### src/rtl/vector_load_assembler.sv
// Fetches BEATS consecutive MEM_W words from data memory and writes them as one DATA_W vector into the register file.
// Optional macro VLOAD_TIMEOUT_EN aborts a load when a beat waits TIMEOUT cycles for mem_valid; err stays 0 when it is undefined.
module vector_load_assembler #(
   parameter int DATA_W = 192,
   parameter int MEM_W  = 32,
   parameter int ADDR_W = 32,
   parameter int REG_AW = 4
`ifdef VLOAD_TIMEOUT_EN
   , parameter int TIMEOUT = 64
`endif
) (
   input  logic              clk,
   input  logic              rst,
   input  logic              start,
   input  logic [ADDR_W-1:0] base_addr,
   input  logic [REG_AW-1:0] dest_reg,
   output logic [ADDR_W-1:0] mem_addr,
   output logic              mem_rd_en,
   input  logic [MEM_W-1:0]  mem_rdata,
   input  logic              mem_valid,
   output logic [REG_AW-1:0] wb_rd,
   output logic [DATA_W-1:0] wb_data,
   output logic              wb_en,
   output logic              busy,
   output logic              done,
   output logic              err
);

   localparam int BEATS = DATA_W / MEM_W;
   localparam int BW    = $clog2(BEATS);

   typedef enum logic [1:0] {S_IDLE, S_FETCH, S_WB} state_t;

   state_t            state_q, state_d;
   logic [BW-1:0]     beat_q, beat_d;
   logic [ADDR_W-1:0] base_q, base_d;
   logic [REG_AW-1:0] dest_q, dest_d;
   logic [DATA_W-1:0] buf_q, buf_d;

`ifdef VLOAD_TIMEOUT_EN
   localparam int WW = $clog2(TIMEOUT + 1);
   logic [WW-1:0] wait_q, wait_d;
   logic          err_q, err_d;
`endif

   always_ff @(posedge clk) begin
      if (rst) begin
         state_q <= S_IDLE;
         beat_q  <= '0;
         base_q  <= '0;
         dest_q  <= '0;
         buf_q   <= '0;
`ifdef VLOAD_TIMEOUT_EN
         wait_q  <= '0;
         err_q   <= 1'b0;
`endif
      end else begin
         state_q <= state_d;
         beat_q  <= beat_d;
         base_q  <= base_d;
         dest_q  <= dest_d;
         buf_q   <= buf_d;
`ifdef VLOAD_TIMEOUT_EN
         wait_q  <= wait_d;
         err_q   <= err_d;
`endif
      end
   end

   always_comb begin
      state_d = state_q;
      beat_d  = beat_q;
      base_d  = base_q;
      dest_d  = dest_q;
      buf_d   = buf_q;
`ifdef VLOAD_TIMEOUT_EN
      wait_d  = wait_q;
      err_d   = 1'b0;
`endif
      case (state_q)
         S_IDLE: begin
            if (start) begin
               base_d  = base_addr;
               dest_d  = dest_reg;
               beat_d  = '0;
               buf_d   = '0;
               state_d = S_FETCH;
`ifdef VLOAD_TIMEOUT_EN
               wait_d  = '0;
`endif
            end
         end
         S_FETCH: begin
            if (mem_valid) begin
               // Beat 0 lands in the least significant word of the vector.
               buf_d[int'(beat_q)*MEM_W +: MEM_W] = mem_rdata;
               if (beat_q == BW'(BEATS - 1)) begin
                  state_d = S_WB;
               end else begin
                  beat_d = beat_q + 1'b1;
               end
`ifdef VLOAD_TIMEOUT_EN
               wait_d = '0;
`endif
            end
`ifdef VLOAD_TIMEOUT_EN
            else if (wait_q == WW'(TIMEOUT - 1)) begin
               state_d = S_IDLE;
               err_d   = 1'b1;
            end else begin
               wait_d = wait_q + 1'b1;
            end
`endif
         end
         S_WB: begin
            state_d = S_IDLE;
         end
         default: begin
            state_d = S_IDLE;
         end
      endcase
   end

   // Address wraps modulo 2^ADDR_W through plain truncating addition.
   assign mem_addr  = base_q + ADDR_W'({beat_q, 2'b00});
   assign mem_rd_en = (state_q == S_FETCH);
   assign wb_en     = (state_q == S_WB);
   assign done      = (state_q == S_WB);
   assign busy      = (state_q != S_IDLE);
   assign wb_data   = buf_q;
   assign wb_rd     = dest_q;

`ifdef VLOAD_TIMEOUT_EN
   assign err = err_q;
`else
   assign err = 1'b0;
`endif

endmodule

### config.mk
export PLATFORM = ihp-sg13g2
export DESIGN_NAME = vector_load_assembler
export DESIGN_NICKNAME = d
export VERILOG_FILES = /design/src/rtl/vector_load_assembler.sv
export SDC_FILE = /design/constraint.sdc
export NUM_CORES = 1
export LEC_CHECK = 0
export ABC_AREA = 1
export ABC_CLOCK_PERIOD_IN_PS = 1900
export BUFFER_PORTS_ARGS = -buffer_cell sg13g2_buf_2
export CAP_MARGIN = 20
export CORE_UTILIZATION = 53
export DETAILED_ROUTE_END_ITERATION = 8
export GPL_ROUTABILITY_DRIVEN = 0
export PLACE_DENSITY = 0.93
export SLEW_MARGIN = 20
export SYNTH_ARGS = -nofsm -noshare
export SYNTH_HDL_FRONTEND = slang
export SYNTH_SLANG_ARGS = --single-unit
### constraint.sdc
create_clock -name clk -period 1.9 [get_ports clk]
set_input_delay 0.095 -clock clk [delete_from_list [all_inputs] [get_ports clk]]
set_output_delay 0.095 -clock clk [all_outputs]
set_load 0.01 [all_outputs]
==> reports/metrics.yaml, run 1 <==
logic_synthesis:
  synthDistinctLibCells: 27
  yosys-top-cells-count: "dfrbpq_1 (233), nor2_1 (203), a22oi_1 (124)"
  synth_top_area_share_pct: 59.6
  yosysSeqAreaShare_pct: 59.6
  synth_most_common_cell: "dfrbpq_1"
  synthSimpleGateAreaFrac_pct: 17.3
  synth_area_sq_mm: 0.0192
  synth_compound_area_share_pct: 14.7
  synthCells: 1139
  yosys_warnings: 1
  ys_ff_latch: 233
  synthXorXnorAreaFrac_pct: 1.74
  yosysTopAreaCell: "dfrbpq_1"
  synth_comb_area_leader: "simple AND/OR/NAND/NOR gates"
  netlist_top_cells_area: "dfrbpq_1 (60%), nor2_1 (7.7%), a22oi_1 (7.0%)"
  ys.flop_type: "dfrbpq_1"
  synthMuxAreaShare_pct: 0
  avgSynthCellArea_sq_um: 16.8
sta:
  max_freq_mhz: 386
  fin_ws_ns: -0.691
  rsz0062_at_grt: "yes"
  drv_fanout: 0
  skew_ns: 0.00970
  period_share_pct: 136
  tightest_slew_ns: 0.534
  period_needed_ns: 2.59
  slew_headroom_pct: 78.7
  setup_viol: 23
  maxSlewViolCount: 0
  fin_hold_ws_ns: 0.0218
  final-hold-violation-count: 0
global_routing:
  grt-ovfl-total: 0
  antenna_found_initial: 0
  grt_max_degree: 9
  grt_pass1_wl_um: 85400
  grt_usage_pct: 14.8
  grt_pass1_vias: 11000
clock_network:
  cts-root-buf: "buf_8"
  htreeDepth: 3
  clockBufferDepth: 3
  clock_latency_ns: 0.30
  path_clk_slew_ns: 0.03
  cts_made_buffers: 39
  cts.sinks: 233
  cts_tree: "built"
pwr:
  p_leak_nw: 742
  powerDensity_mw_per_mm2: 471
  ir_worst_vdd_uv: 7360
  power_frac_seq_pct: 55.4
  p_int_w: 0.0101
  switchingPower_w: 0.00244
  pwr-share-clk_pct: 35.0
  switching_share_pct: 19.4
  p_comb_share_pct: 9.5
cells_and_area:
  fill_cells: 1340
  fin_util_pct: 76.0
  fin_area_sq_mm: 0.0267
  syn2layout_area_growth_pct: 39.4
  n_antenna_cell: 0
  final_nets: 1936
  drive_gt1_share_pct: 21.9
placed_design:
  placed_cell_area_sq_mm: 0.0240
  hpwl_um: 41300
  port_buffers: 303
floorplanning:
  die-height_um: 225
  fp.dieW_um: 225
  dieArea_sq_mm: 0.0507
  core_sq_mm: 0.0351
  start_util_pct: 54.5
  fp-row-count: 49
  io-pin-count: 305
  tap_cells: 0
drt:
  wl_um: 60200
  ant_nets: 0
  first_pass_iters: 7
  wl_per_cell_um: 32.3
  viasPerCell: 6.19
  vias: 11500
  drt_iter0_markers: 886
  drc: 0
status:
  violations: "negative setup slack"
  status: "complete, but fails checks"
critical_path:
  cp.arrival_ns: 2.50
  worstSetupStartpointType: "flip-flop"
  crit_type: "reg -> out"
  path_max_fanout: 3
  worstPathRequired_ns: 1.80
  end_kind: "output pin"
flow_run:
  cap_violations: 0
worst_hold_path:
  hp-class: "in -> reg"
==> cells by family (layout without fill, tap and decap cells) <==
kind of cell,after synthesis,in the layout
simple gates,409,409
compound gates,285,285
flops,233,233
buf+inv,187,682
xor+xnor,23,23
other cells,2,234
==> layout by cell type (no fill, tap or decap), types with 63 or more instances in the layout <==
cell type	count
buf_2	329
nand2_1	66
buf_1	202
inv_1	83
tiehi	233
nor3_1	63
dfrbpq_1	229
a22oi_1	124
nor2_1	199
a21oi_1	112
==> layout make-up <==
type | instances | area (sq um) | area share, %
sequential | 233 | 11400 | 42.8
multi-input combinational | 717 | 6520 | 24.4
timing repair buffer | 556 | 4880 | 18.3
clock buffer | 42 | 1710 | 6.40
tie | 234 | 1700 | 6.36
inverter | 83 | 454 | 1.70
clock inverter | 1 | 5.44 | 0.0204
==> registers in the layout (all words and copies together), names as in the netlist <==
register	cells
base_q	32
beat_q	3
state_q	2
wb_data	192
wb_rd	4
==> power groups by stage <==
stage,clock network (W),logic (W),registers (W)
6_report,0.00441,0.00120,0.00697
5_1_grt,0.00457,0.00130,0.00698
4_1_cts,0.00435,0.00111,0.00696
3_5_place_dp,0,0.00106,0.00701
3_3_place_gp,0,0.00103,0.00700
2_1_floorplan,0,0.000580,0.00701
==> layer usage <==
layer / track usage, % / routed length [um]
Metal2: 37.8 / 29000
Metal3: 20.9 / 24000
Metal4: 2.79 / 7120
Metal5: 0 / 86
==> critical path: stages (launching register included) <==
cell and delay, ns:
dfrbpq_2 0.19, nand2_2 0.07, o21ai_1 0.18, nand2_2 0.08
nand2_2 0.07, nand4_1 0.18, buf_2 0.14, nor3_2 0.12
nand4_1 0.21, nor3_1 0.18, nand4_1 0.25, nor3_2 0.18
nand3_1 0.14, nand2_1 0.07, nand2_1 0.06, buf_2 0.09
==> what timing repair did <==
action | in CTS | in global routing
hold buffers | 18 | 1
setup buffers | 65 | 29
pin swaps | 9 | 15
endpoints found under the hold margin | 18 | 1
gates resized for setup | 9 | 24
setup endpoints to repair | 13 | 56
==> path summary, 6_finish.rpt <==
kind,slack (ns),cells after the start,to,startpoint
max,-0.69,15,mem_addr[31],base_q[2]
min,0.02,2,wb_data[163],rst
max reg2reg,0.11,9,wb_data[125],state_q[0]
min reg2reg,0.29,2,wb_rd[2],wb_rd[2]
==> stage by stage <==
stage | power, W | setup slack (ns) | std cells | TNS (ns)
6_report | 0.0126 | -0.691 | 1866 | -10.32
5_1_grt | 0.0128 | -0.812 | 1866 | -12.89
4_1_cts | 0.0124 | -0.297 | 1851 | -3.21
3_5_place_dp | 0.00807 | -0.0493 | 1726 | -0.115
3_3_place_gp | 0.00803 | 0.0675 | 1724 | 0
2_1_floorplan | 0.00759 | 0.0839 | 1371 | 0
Power figures use the tool's default switching activity.
==> inputs of run 2 (changes only) <==
HOLD_SLACK_MARGIN = 0.12   (was unset)
==> run 2 against run 1 <==
Against the previous run: the run still ends with negative setup slack unresolved; core utilization is 1.7 points higher; non-clock buffer count is 27 higher; sequential power hardly changed; clock-buffer cell count stayed put; die area stayed put; largest cell class unchanged.
==> reports/metrics.yaml, run 2 (same netlist as run 1, synthesis figures left out) <==
drt:
  first_pass_iters: 5  # -2
  viasPerCell: 6.29  # +1.6%
  wl_um: 62800  # +4.3%
  dr_wl_metal3_um: 24300  # +1.3%
  routedLengthmetal2_um: 30200  # +4.5%
  drt_iter0_markers: 1159  # +31%
  routed-wl-metal4_um: 8200  # +15%
  ant_nets: 0  # unchanged
  wl_per_cell_um: 33.2  # +2.8%
  drc: 0  # unchanged
  vias: 11900  # +3.0%
pwr:
  p_leak_nw: 725  # -2.2%
  powerDensity_mw_per_mm2: 464  # -1.5%
  total_power_w: 0.0127  # +0.79%
  ir_worst_vdd_uv: 7880  # +7.1%
critical_path:
  cp.arrival_ns: 2.52  # +0.02 ns
  end_kind: "output pin"
  ff2ff_path_depth: 8  # -1
  cpPeakStageDelay_ns: 0.25  # about the same
  path_buf_inv: 5  # +3
  worstPathRequired_ns: 1.80  # about the same
  path_max_fanout: 3  # unchanged
  startpoint: "base_q[2]"
  r2r_end: "wb_data[140]"
  cp_top_family: "simple AND/OR/NAND/NOR gates"
  crit_chain: "nand2_2 > o21ai_1 > buf_2 > nand2_2 > nand2_2 > nand4_1 > buf_1 > buf_2 > nor3_2 > buf_1 > nand4_1 > nor3_2 > nand4_1 > nor3_2 > nand3_1 > nand2_1 > nand2_1 > buf_2"
  reg2reg_setup_slack_ns: 0.06  # -0.05 ns
  r2r-start: "state_q[0]"
  crit_type: "reg -> out"
  worstSetupStartpointType: "flip-flop"
  slowest_stage: "nand4_1"
sta:
  setup_viol: 19  # -17%
  max_freq_mhz: 382  # -0.98%
  period_share_pct: 138  # +1.4 points
  drv_fanout: 0  # unchanged
  fin_ws_ns: -0.716  # -0.0257 ns
  slew_headroom_pct: 78.3  # -0.39 points
  skew_ns: 0.0169  # +0.00719 ns
  maxSlewViolCount: 0  # unchanged
  fin_hold_ws_ns: 0.144  # +0.122 ns
  period_needed_ns: 2.62  # +0.0257 ns
  rsz0062_at_grt: "yes"
  final-hold-violation-count: 0  # unchanged
  tightest_slew_ns: 0.544  # +0.00982 ns
clock_network:
  cts-root-buf: "buf_8"
  cts.sinks: 233  # unchanged
  cts_made_buffers: 39  # unchanged
  clock_latency_ns: 0.30  # about the same
  path_clk_slew_ns: 0.03  # about the same
  clockBufferDepth: 3  # unchanged
  htreeDepth: 3  # unchanged
  cts_tree: "built"
worst_hold_path:
  hold_end: "wb_data[171]"
  hp-class: "in -> reg"
  hp-start: "mem_rdata[11]"
  hold_depth: 5  # +3
global_routing:
  grt_usage_pct: 15.3  # +0.50 points
  grt-ovfl-total: 0  # unchanged
  antenna_found_initial: 0  # unchanged
  grt_pass1_vias: 11400  # +3.1%
  grt_pass1_wl_um: 88400  # +3.5%
  grt_max_degree: 9  # unchanged
floorplanning:
  io-pin-count: 305  # unchanged
  fp.dieW_um: 225  # unchanged
  die-height_um: 225  # unchanged
  fp-row-count: 49  # unchanged
  start_util_pct: 54.5  # unchanged
  tap_cells: 0  # unchanged
  core_sq_mm: 0.0351  # unchanged
  dieArea_sq_mm: 0.0507  # unchanged
cells_and_area:
  largest_reg_flops: 192  # unchanged
  drive_gt1_share_pct: 22.7  # +0.85 points
  syn2layout_area_growth_pct: 42.6
  final_nets: 1963  # +1.4%
  layout_commonest_cell: "buf_2"
  n_antenna_cell: 0  # unchanged
  layout_common_cells: "buf_2 (340), tiehi (233), dfrbpq_1 (229), nor2_1 (198), buf_1 (182)"
placed_design:
  hpwl_um: 41300  # unchanged
  port_buffers: 303  # unchanged
flow_run:
  cap_violations: 0  # unchanged
status:
  violations: "negative setup slack"
  status: "complete, but fails checks"
[run 2: where the power goes]
group,total [W],internal (W),switching (W)
combinational,0.00129,0.000428,0.000858
sequential,0.00698,0.00688,0.0000927
clock,0.00442,0.00287,0.00155
total,0.0127,0.0102,0.00250
[run 2: routing by layer]
metal / vias to the layer above / part of all wire (%) / global-route usage [%]
Metal3: 988 / 39 / 21.3
Metal4: 10 / 13 / 3.22
Metal5: - / 0.030 / 0
Metal2: 5582 / 48 / 39.0
Metal1: 5319 / - / -
[run 2: area by class of cell]
| type | instances | area (sq um) |
|---|---|---|
| clock buffer | 42 | 1710 |
| clock inverter | 1 | 5.44 |
| fill | 1255 | 7810 |
| multi-input combinational | 717 | 6590 |
| inverter | 83 | 455 |
| timing repair buffer | 583 | 5430 |
| tie | 234 | 1700 |
| sequential | 233 | 11400 |
[run 2: repair_timing]
action                                  CTS  global route
pin swaps                                 9            13
endpoints found under the hold margin    64             0
hold buffers                             55             0
setup buffers                            65            56
resized for setup                         9            49
endpoints found under the setup margin   13            76
[run 2: how the worst max path moves through the flow]
stage	to	cells past startpoint
after floorplan	mem_addr[30]	16
after global placement	mem_addr[31]	15
after detailed placement	mem_addr[27]	14
after CTS	mem_addr[4]	25
after global routing	mem_addr[31]	17
final	mem_addr[31]	18
[run 2: worst min-delay path: cells and delay by family]
family	cells	cell delay [ns]
compound gates	1	0.05
buf+inv	2	0.13
simple gates	2	0.12
[run 2: through the flow]
stage                     setup WS [ns]  area, sq um  setup TNS, ns  utilization (%)  instances
final                            -0.716        27300          -8.25             77.7       1893
after global routing             -0.787        27300         -10.13             77.7       1893
after CTS                        -0.297        27100          -3.21             77.1       1888
after detailed placement        -0.0493        24000         -0.115             68.2       1726
after global placement           0.0675        23900              0             68.2       1724
after floorplan                  0.0839        20800              0                -       1371
